===== src/rtl/la_ctrl_pkg.sv =====
// Shared types and defaults for the logic-analyzer capture sequencer.
// Latency: n/a (types and constants only).
// Backpressure: n/a.
package la_ctrl_pkg;

    // Fixed encodings; the debug readout decodes state_o with these values.
    typedef enum logic [2:0] {
        S_LOCK     = 3'd0,
        S_RST      = 3'd1,
        S_IDLE     = 3'd2,
        S_START    = 3'd3,
        S_ARMWAIT  = 3'd4,
        S_TRIGWAIT = 3'd5,
        S_DONE     = 3'd6
    } la_state_e;

    localparam int unsigned LOCK_FILT_DEF  = 16;
    localparam int unsigned RST_CYCLES_DEF = 15;

endpackage


===== src/rtl/la_qual_gen.sv =====
// Capture qualifier divider: cqual is high one cycle in every qdiv+1.
// Latency: first strobe qdiv+1 cycles after en rises; qdiv is re-sampled on each reload.
// Backpressure: none; free-running while en is high, held at zero otherwise.
module la_qual_gen #(
    parameter int unsigned QDIV_W = 16
) (
    input  logic              clk,
    input  logic              rst_l,
    input  logic              en,
    input  logic [QDIV_W-1:0] qdiv,
    output logic              cqual
);

    logic [QDIV_W-1:0] cnt_q, cnt_d;
    logic              cqual_q;

    // Down-counter: reload from qdiv at zero, park at zero while disabled.
    always_comb begin
        cnt_d = '0;
        if (en) begin
            cnt_d = (cnt_q == '0) ? qdiv : cnt_q - 1'b1;
        end
    end

    // Strobe is registered from the next count so it lines up with the counter at zero.
    always_ff @(posedge clk or negedge rst_l) begin
        if (!rst_l) begin
            cnt_q   <= '0;
            cqual_q <= 1'b0;
        end else begin
            cnt_q   <= cnt_d;
            cqual_q <= en && (cnt_d == '0);
        end
    end

    assign cqual = cqual_q;

endmodule


===== src/rtl/la_capture_ctrl.sv =====
// Capture sequencer: lock filter, analyzer reset, qualifier, start/arm/trigger handshake.
// Latency: la_sys_run one cycle after run_req is sampled in S_IDLE; all outputs registered.
// Backpressure: run_req outside S_IDLE is dropped; optional arm watchdog via LA_CAPTURE_CTRL_TIMEOUT_EN.
module la_capture_ctrl
    import la_ctrl_pkg::*;
#(
    parameter int unsigned LOCK_FILT  = LOCK_FILT_DEF,
    parameter int unsigned RST_CYCLES = RST_CYCLES_DEF,
    parameter int unsigned QDIV_W     = 16,
    parameter int unsigned TIMEOUT_W  = 24
) (
    input  logic              clk,
    input  logic              rst_l,
    input  logic              pll_lock,
    input  logic [QDIV_W-1:0] qdiv,
    input  logic              run_req,
    input  logic              la_armed,
    input  logic              la_triggered,
    output logic              la_rst_l,
    output logic              la_cqual,
    output logic              la_sys_run,
    output logic              busy,
    output logic              done,
    output logic              timeout,
    output logic [2:0]        state_o
);

    // One shared counter serves the lock filter and the reset hold; it clears on every state change.
    localparam int unsigned CNT_MAXV = (LOCK_FILT > RST_CYCLES) ? LOCK_FILT : RST_CYCLES;
    localparam int unsigned CNT_W    = $clog2(CNT_MAXV + 1);
    localparam logic [CNT_W-1:0] LOCK_LAST = CNT_W'(LOCK_FILT - 1);
    localparam logic [CNT_W-1:0] RST_LAST  = CNT_W'(RST_CYCLES - 1);

    la_state_e        state_q, state_d;
    logic [CNT_W-1:0] cnt_q, cnt_d;
    logic             la_rst_l_q, sys_run_q, busy_q, done_q;
    logic             wd_expire;

`ifdef LA_CAPTURE_CTRL_TIMEOUT_EN
    // Expiry fires on the cycle the watchdog count steps to all-ones.
    localparam logic [TIMEOUT_W-1:0] WD_LAST = {{(TIMEOUT_W-1){1'b1}}, 1'b0};
    logic [TIMEOUT_W-1:0] wd_q, wd_d;
    logic                 timeout_q;

    // Watchdog counts cycles spent in S_ARMWAIT, saturating, cleared in any other state.
    always_comb begin
        wd_d = '0;
        if (state_q == S_ARMWAIT) begin
            wd_d = (wd_q == '1) ? wd_q : wd_q + 1'b1;
        end
    end

    assign wd_expire = (state_q == S_ARMWAIT) && (wd_q == WD_LAST);

    // Timeout pulse only when the expiry actually wins the transition.
    always_ff @(posedge clk or negedge rst_l) begin
        if (!rst_l) begin
            wd_q      <= '0;
            timeout_q <= 1'b0;
        end else begin
            wd_q      <= wd_d;
            timeout_q <= wd_expire && (state_d == S_RST);
        end
    end

    assign timeout = timeout_q;
`else
    assign wd_expire = 1'b0;
    assign timeout   = 1'b0;
`endif

    // Next-state logic; lock loss overrides everything at the end.
    always_comb begin
        state_d = state_q;
        cnt_d   = '0;
        unique case (state_q)
            S_LOCK: begin
                if (pll_lock) begin
                    if (cnt_q >= LOCK_LAST) state_d = S_RST;
                    else                    cnt_d   = cnt_q + 1'b1;
                end
            end
            S_RST: begin
                if (cnt_q >= RST_LAST) state_d = S_IDLE;
                else                   cnt_d   = cnt_q + 1'b1;
            end
            S_IDLE:     if (run_req) state_d = S_START;
            S_START:    state_d = S_ARMWAIT;
            S_ARMWAIT: begin
                if (la_triggered)   state_d = S_DONE;
                else if (la_armed)  state_d = S_TRIGWAIT;
                else if (wd_expire) state_d = S_RST;
            end
            S_TRIGWAIT: if (la_triggered) state_d = S_DONE;
            S_DONE:     if (!la_armed)    state_d = S_IDLE;
            default:    state_d = S_LOCK;
        endcase
        if ((state_q != S_LOCK) && !pll_lock) begin
            state_d = S_LOCK;
            cnt_d   = '0;
        end
    end

    // State, counter and outputs registered from the next state so they agree with state_o.
    always_ff @(posedge clk or negedge rst_l) begin
        if (!rst_l) begin
            state_q    <= S_LOCK;
            cnt_q      <= '0;
            la_rst_l_q <= 1'b0;
            sys_run_q  <= 1'b0;
            busy_q     <= 1'b1;
            done_q     <= 1'b0;
        end else begin
            state_q    <= state_d;
            cnt_q      <= cnt_d;
            la_rst_l_q <= (state_d != S_LOCK) && (state_d != S_RST);
            sys_run_q  <= (state_d == S_START);
            busy_q     <= (state_d != S_IDLE);
            done_q     <= (state_q == S_DONE) && (state_d == S_IDLE);
        end
    end

    la_qual_gen #(
        .QDIV_W (QDIV_W)
    ) u_qual (
        .clk   (clk),
        .rst_l (rst_l),
        .en    (la_rst_l_q),
        .qdiv  (qdiv),
        .cqual (la_cqual)
    );

    assign la_rst_l   = la_rst_l_q;
    assign la_sys_run = sys_run_q;
    assign busy       = busy_q;
    assign done       = done_q;
    assign state_o    = state_q;

endmodule


===== config.mk =====
export PLATFORM = ihp-sg13g2
export DESIGN_NAME = la_capture_ctrl
export DESIGN_NICKNAME = d
export VERILOG_FILES = /design/src/rtl/la_ctrl_pkg.sv /design/src/rtl/la_qual_gen.sv /design/src/rtl/la_capture_ctrl.sv
export SDC_FILE = /design/constraint.sdc
export NUM_CORES = 1
export LEC_CHECK = 0
export BUFFER_PORTS_ARGS = -buffer_cell sg13g2_buf_4
export CORE_ASPECT_RATIO = 1.1
export CORE_MARGIN = 18
export CORE_UTILIZATION = 25
export DETAILED_ROUTE_END_ITERATION = 8
export GPL_TIMING_DRIVEN = 0
export PLACE_DENSITY_LB_ADDON = 0.2
export REMOVE_ABC_BUFFERS = 1
export SLEW_MARGIN = 25
export SYNTH_ARGS = -nofsm -noshare
export SYNTH_HDL_FRONTEND = slang
export SYNTH_SLANG_ARGS = --single-unit

===== constraint.sdc =====
create_clock -name clk -period 2.31 [get_ports clk]
set_clock_uncertainty 0.2 [all_clocks]
set_input_delay 0.3465 -clock clk [delete_from_list [all_inputs] [get_ports clk]]
set_output_delay 0.3465 -clock clk [all_outputs]
set_load 0.005 [all_outputs]

==> flow_metrics.py, run 1 <==
metrics = {
    "run_status": {
        "status": "complete, no violations",
    },
    "sta": {
        "drv_slew": 0,
        "hold_violations": 0,
        "drv_fanout": 0,
        "slew_headroom_pct": 85.5,
        "setup_tns_ns": 0,
        "period_needed_ns": 2.00,
        "finalCritPeriodShare_pct": 86.8,
        "worst_pin_slew_ns": 0.364,
        "max_freq_ghz": 0.499,
        "hold_ws_ns": 0.117,
        "setup_violations": 0,
        "fin_ws_ns": 0.305,
        "rsz0062_at_grt": "false",
    },
    "floorplan": {
        "pin_count": 31,
        "n_tap_cell": 0,
        "rows": 28,
        "dieWidth_um": 134,
        "dieArea_mm2": 0.0193,
        "start_util_pct": 25.7,
        "core_mm2": 0.0103,
        "fp.dieH_um": 144,
    },
    "global_route": {
        "grt_pass1_vias": 1316,
        "grt_util_all_layers_pct": 3.80,
        "grt_overflow_total": 0,
        "grt_max_degree": 9,
        "grt_pass1_wl_um": 7940,
        "antenna_found_initial": 0,
    },
    "clock_tree": {
        "cts_buffer_depth": 2,
        "clock_sinks": 28,
        "clk_latency_ns": 0.19,
        "cts_hold_buffers": 0,
        "cts_setup_buffers": 0,
        "clkTransAtPathRegs_ns": 0.05,
        "cts-buffers-inserted": 5,
        "htreeDepth": 2,
        "clockRootBuffer": "buf_4",
        "cts_tree": "built",
        "cts.repair.resized": 0,
    },
    "drt": {
        "drtIter0Drc": 52,
        "wirelength_um": 5180,
        "drc": 0,
        "post_drt_via_cell_ratio": 6.04,
        "dr_total_vias": 1239,
        "wirelength_metal2_um": 2770,
        "avgRoutedWirePerCell_um": 25.2,
        "dr.pass1.iters": 4,
        "metal4RoutedLength_um": 24,
        "route.top_layer_used": "Metal4",
        "drtAntennaViolNets": 0,
        "wl_metal3_um": 2380,
    },
    "critical_path": {
        "worstPathArrival_ns": 1.86,
        "cp.required_ns": 2.17,
        "crit_path_max_fanout": 8,
        "startpoint_type": "flip-flop",
        "r2r-start": "u_qual.cnt_q[0]",
        "slowest_delay_ns": 0.34,
        "critical_path.reg2reg.endpoint": "u_qual.cqual",
        "critPathKind": "flip-flop to flip-flop",
        "cp_slowest_cell": "nor4_2",
        "endpoint_kind": "flip-flop",
        "reg2regPathDepth": 8,
        "crit_top_cell": "nor4_2",
        "cp_cell_sequence": "nor4_2 > nand2_2 > nor3_2 > buf_1 > a221oi_1 > nor4_1 > nand4_1 > nor4_2",
        "rrSetupSlack_ns": 0.31,
    },
    "finish": {
        "drive_above_1_share_pct": 19.0,
        "syn_to_final_growth_pct": 19.9,
        "fillers": 706,
        "n_antenna_cell": 0,
        "stdcell_area_mm2": 0.00318,
        "final_nets": 229,
    },
    "placement": {
        "dp_hpwl_um": 4170,
        "place_area_mm2": 0.00310,
        "port_buffers": 29,
        "dp_slack_ns": 0.290,
        "gp_congestion": 0.500,
    },
    "yosys": {
        "synth-simple-area-share_pct": 29.0,
        "synth_top_cell_area_share_pct": 51.8,
        "yosysTopAreaCell": "dfrbpq_1",
        "ys_warn_count": 1,
        "synth_comb_area_leader": "simple AND/OR/NAND/NOR gates",
        "avgSynthCellArea_um2": 16.2,
        "muxShareOfSynthArea_pct": 0.685,
        "synthXorXnorAreaFrac_pct": 2.19,
        "seq_area_frac_synth_pct": 51.8,
        "synth_compound_area_share_pct": 11.2,
        "synth-seq-cells": 28,
        "ys_types": 32,
        "synthCells": 164,
        "synth_area_leaders": "dfrbpq_1 52%, nor2_1 4.1%, nand2_1 3.6%, inv_1 3.5%, a21oi_1 3.4%",
        "synth_ff_type": "dfrbpq_1",
        "synth_area_mm2": 0.00265,
    },
    "hold_path": {
        "min_path_type": "input pin to flip-flop",
        "hold_path_depth": 3,
        "holdPathEnd": "u_qual.cnt_q[1]",
        "holdCritStartpoint": "qdiv[1]",
    },
    "power_and_ir_drop": {
        "power.density_mw_per_mm2": 285,
        "p_leak_nw": 459,
        "ir_drop_v": 0.00124,
    },
    "run": {
        "max_cap_viol_count": 0,
    },
}
## sequential cells by signal, summed over array words and instances, names as in the netlist
register and flops:
busy 1, cnt_q 4, done 1, la_rst_l 1
la_sys_run 1, state_o 3, u_qual.cnt_q 16, u_qual.cqual 1
## logic make-up after synthesis
| family | count (synthesis) |
|---|---|
| XOR/XNOR | 4 |
| buffers and inverters | 20 |
| other | 1 |
| AND/OR/NAND/NOR | 81 |
| AO/OA/AOI/OAI | 29 |
| multiplexers | 1 |
| flip-flops | 28 |
## final cells by class
cell class                 count  area [um^2]  area share [%]
sequential                    28         1370            43.2
multi-input combinational    115         1140            35.9
timing repair buffer          39          494            15.5
inverter                      17         92.5            2.91
clock buffer                   5         72.6            2.28
tie                            1         7.26           0.228
## placed cells by master (no fill, tap or decap), types with 3 or more instances in the layout
| cell type | Yosys | final |
|---|---|---|
| xnor2_1 | 3 | 3 |
| buf_4 | 0 | 34 |
| and2_1 | 8 | 8 |
| dfrbpq_1 | 28 | 28 |
| inv_1 | 17 | 17 |
| a21oi_1 | 10 | 10 |
| nand2_1 | 13 | 13 |
| nor2_1 | 15 | 15 |
| nand2b_1 | 6 | 6 |
| a221oi_1 | 4 | 4 |
| or2_1 | 3 | 3 |
| nor3_1 | 9 | 9 |
| nor2b_1 | 4 | 4 |
| nor4_1 | 4 | 4 |
| nand3_1 | 5 | 5 |
| buf_1 | 2 | 10 |
| o21ai_1 | 10 | 10 |
| a22oi_1 | 4 | 4 |
## worst max-delay path, delay by kind of cell, from the launching register on
family,cells,cell delay [ns]
flip-flops,1,0.23
AO/OA/AOI/OAI,1,0.14
AND/OR/NAND/NOR,6,1.11
buffers and inverters,1,0.20
## layer usage
metal	track usage, %	vias to the layer above
Metal1	-	675
Metal2	9.22	556
Metal3	6.35	8
Metal4	0	0
Metal5	0	-
## power by group
part           switching, W  internal (W)
Clock             0.0000979     0.0000802
Sequential       0.00000668      0.000662
Combinational     0.0000270     0.0000314
## synthesized netlist by cell type, types with 2 or more instances
library cell	n
nor3_1	9
a221oi_1	4
nand3b_1	2
nor2_1	15
nand3_1	5
nor4_2	2
o21ai_1	10
xnor2_1	3
and2_1	8
nand2b_1	6
nand2_1	13
buf_1	2
nor2b_1	4
a22oi_1	4
dfrbpq_1	28
or4_1	2
a21oi_1	10
inv_1	17
or3_1	2
nor4_1	4
or2_1	3
## stage by stage
stage	std cells	total power [W]	util, %
after floorplan	161	0.000697	-
after global placement	190	0.000736	29.4
after detailed placement	200	0.000738	30.1
after CTS	205	0.000916	30.8
after global routing	205	0.000939	30.8
final	205	0.000906	30.8
## worst max-delay path by stage
stage / from / end / slack (ns) / cells past startpoint
after detailed placement: u_qual.cnt_q[0] / u_qual.cqual / 0.29 / 8
after global placement: u_qual.cnt_q[0] / u_qual.cqual / 0.08 / 7
after floorplan: u_qual.cnt_q[0] / u_qual.cqual / 0.57 / 7
after CTS: u_qual.cnt_q[0] / u_qual.cqual / 0.28 / 8
final: u_qual.cnt_q[0] / u_qual.cqual / 0.31 / 8
after global routing: u_qual.cnt_q[0] / u_qual.cqual / 0.09 / 8
(Power assumes the default switching activity.)
==> inputs of run 2 (changes only) <==
--- a/config.mk
+++ b/config.mk
@@ -8,7 +8,7 @@
 export BUFFER_PORTS_ARGS = -buffer_cell sg13g2_buf_4
 export CORE_ASPECT_RATIO = 1.1
 export CORE_MARGIN = 18
-export CORE_UTILIZATION = 25
+export CORE_UTILIZATION = 40
 export DETAILED_ROUTE_END_ITERATION = 8
 export GPL_TIMING_DRIVEN = 0
 export PLACE_DENSITY_LB_ADDON = 0.2
@@ -16,4 +16,5 @@
 export SLEW_MARGIN = 25
 export SYNTH_ARGS = -nofsm -noshare
 export SYNTH_HDL_FRONTEND = slang
+export SYNTH_HIERARCHICAL = 1
 export SYNTH_SLANG_ARGS = --single-unit
==> run 2 against run 1 <==
  * Final cell count grew 1.5%
  * Non-clock buffer count grew 3
  * Clock power is essentially flat
  * Setup slack gained 0.19 ns
  * Sequential cell count is the same
  * Critical path depth shrank 1
  * Critical path type unchanged
  * Critical endpoint is now u_qual/cqual
  * Highest routed layer unchanged
==> flow_metrics.py, run 2 <==
metrics = {
    "run_status": {
        "status": "complete, no violations",
    },
    "power_and_ir_drop": {
        "power.density_mw_per_mm2": 275,
        "power_w": 0.000913,
        "ir_drop_v": 0.00247,
        "p_leak_nw": 222,
    },
    "yosys": {
        "synth_area_mm2": 0.00280,
        "synthCells": 166,
        "synth-seq-cells": 28,
        "avgSynthCellArea_um2": 16.9,
        "synth_common_cells": "28 x dfrbpq_1, 15 x nor2_1, 15 x o21ai_1, 12 x a21oi_1, 9 x inv_1",
        "synth_top_cell_area_share_pct": 49.0,
        "synth_area_leaders": "dfrbpq_1 49%, o21ai_1 4.9%, nor2_1 3.9%, a21oi_1 3.9%, a221oi_1 3.1%",
        "ys_warn_count": 4,
        "seq_area_frac_synth_pct": 49.0,
        "ys_types": 35,
        "yosysMostFrequentCell": "dfrbpq_1",
        "synth_ff_type": "dfrbpq_1",
        "yosysTopAreaCell": "dfrbpq_1",
    },
    "floorplan": {
        "start_util_pct": 42.5,
        "dieWidth_um": 116,
        "dieArea_mm2": 0.0143,
        "fp.dieH_um": 124,
        "pin_count": 31,
        "core_mm2": 0.00659,
        "n_tap_cell": 0,
        "rows": 22,
    },
    "sta": {
        "setup_violations": 0,
        "drv_slew": 0,
        "hold_violations": 0,
        "fin_ws_ns": 0.495,
        "slew_headroom_pct": 86.1,
        "hold_ws_ns": 0.0841,
        "rsz0062_at_grt": "false",
        "max_freq_ghz": 0.551,
        "setup_tns_ns": 0,
        "worst_pin_slew_ns": 0.349,
        "period_needed_ns": 1.82,
        "finalCritPeriodShare_pct": 78.6,
        "drv_fanout": 0,
    },
    "clock_tree": {
        "cts-buffers-inserted": 5,
        "cts.repair.resized": 0,
        "clk_latency_ns": 0.20,
        "cts_buffer_depth": 2,
        "cts_tree": "built",
        "cts_hold_buffers": 0,
        "clkTransAtPathRegs_ns": 0.05,
        "cts_setup_buffers": 0,
        "clockRootBuffer": "buf_4",
        "clock_sinks": 28,
        "htreeDepth": 2,
    },
    "critical_path": {
        "endpoint_kind": "flip-flop",
        "cp.required_ns": 2.17,
        "crit_path_max_fanout": 8,
        "cpLargestDelayFamily": "simple AND/OR/NAND/NOR gates",
        "path_buf_inv": 1,
        "slowest_delay_ns": 0.24,
        "cp_cell_sequence": "nor3_2 > and4_1 > buf_1 > a221oi_1 > or4_1 > or4_1 > nor4_2",
        "worstPathArrival_ns": 1.67,
        "critPathKind": "flip-flop to flip-flop",
        "cp_slowest_cell": "dfrbpq_1",
        "crit_top_cell": "or4_1",
        "startpoint_type": "flip-flop",
    },
    "placement": {
        "place_area_mm2": 0.00324,
        "port_buffers": 29,
        "gp_congestion": 0.492,
        "dp_slack_ns": 0.525,
        "dp_hpwl_um": 4270,
    },
    "finish": {
        "drive_above_1_share_pct": 21.6,
        "n_antenna_cell": 0,
        "largest_reg_flops": 16,
        "final_nets": 232,
        "top_register": "u_qual/cnt_q",
        "mostFrequentLayoutCells": "34 x buf_4, 28 x dfrbpq_1, 15 x o21ai_1, 15 x nor2_1, 13 x buf_1",
        "mostFrequentLayoutCell": "buf_4",
        "stdcell_area_mm2": 0.00332,
        "syn_to_final_growth_pct": 18.5,
    },
    "drt": {
        "drtAntennaViolNets": 0,
        "dr.pass1.iters": 4,
        "avgRoutedWirePerCell_um": 25.5,
        "drtIter0Drc": 116,
        "dr_total_vias": 1375,
        "post_drt_via_cell_ratio": 6.61,
        "drc": 0,
        "wirelength_um": 5300,
    },
    "global_route": {
        "grt_max_degree": 9,
        "grt_overflow_total": 0,
        "antenna_found_initial": 0,
        "grt_pass1_vias": 1359,
        "grt_util_all_layers_pct": 5.40,
        "grt_pass1_wl_um": 8730,
    },
    "hold_path": {
        "min_path_type": "flip-flop to flip-flop",
    },
    "run": {
        "max_cap_viol_count": 0,
    },
}
-- run 2: kinds of logic (layout without fill, tap and decap cells) --
family / count (synthesis) / after routing / synth area share, %
AND/OR/NAND/NOR: 78 / 78 / 28.5
buffers and inverters: 14 / 56 / 4.28
multiplexers: 2 / 2 / 1.30
XOR/XNOR: 7 / 7 / 3.63
flip-flops: 28 / 28 / 49.0
AO/OA/AOI/OAI: 36 / 36 / 13.0
other: 1 / 1 / 0.259
-- run 2: metal layers --
metal   vias to the layer above  wire, um  track usage (%)
Metal4                        0       132                0
Metal2                      631      2990             14.9
Metal1                      710         -                -
Metal5                        -         0                0
Metal3                       34      2180             7.66
-- run 2: through the flow --
step           utilization [%]  cells
3_5_place_dp              49.3    203
6_report                  50.4    208
3_3_place_gp              47.8    190
5_1_grt                   50.4    208
2_1_floorplan                -    161
4_1_cts                   50.4    208
-- run 2: final timing paths --
check	start	endpoint	slack, ns	depth (start not counted)
max in group asynchronous	rst_l	state_o[0]	1.28	3
worst min-delay path	cnt_q[0]	cnt_q[0]	0.08	1
worst max-delay path	u_qual/cnt_q[1]	u_qual/cqual	0.49	7
min in group asynchronous	rst_l	u_qual/cnt_q[14]	0.34	2
worst min register to register	cnt_q[0]	cnt_q[0]	0.08	1
worst max register to register	u_qual/cnt_q[1]	u_qual/cqual	0.49	7
-- run 2: worst register-to-register path: stages (launching register included) --
cell and delay (ns):
dfrbpq_1 0.24, nor3_2 0.17, and4_1 0.21, buf_1 0.17
a221oi_1 0.15, or4_1 0.22, or4_1 0.23, nor4_2 0.09
-- run 2: final cells by class --
| type | count | area [um^2] |
|---|---|---|
| timing repair buffer | 42 | 515 |
| sequential | 28 | 1370 |
| tie | 1 | 7.26 |
| inverter | 9 | 49.0 |
| multi-input combinational | 123 | 1300 |
| clock buffer | 5 | 72.6 |
| fill | 381 | 3270 |
-- run 2: power by group --
group	switching (W)	total, W	internal [W]
registers	0.00000505	0.000669	0.000664
logic	0.0000295	0.0000665	0.0000370
clock network	0.0000972	0.000178	0.0000801
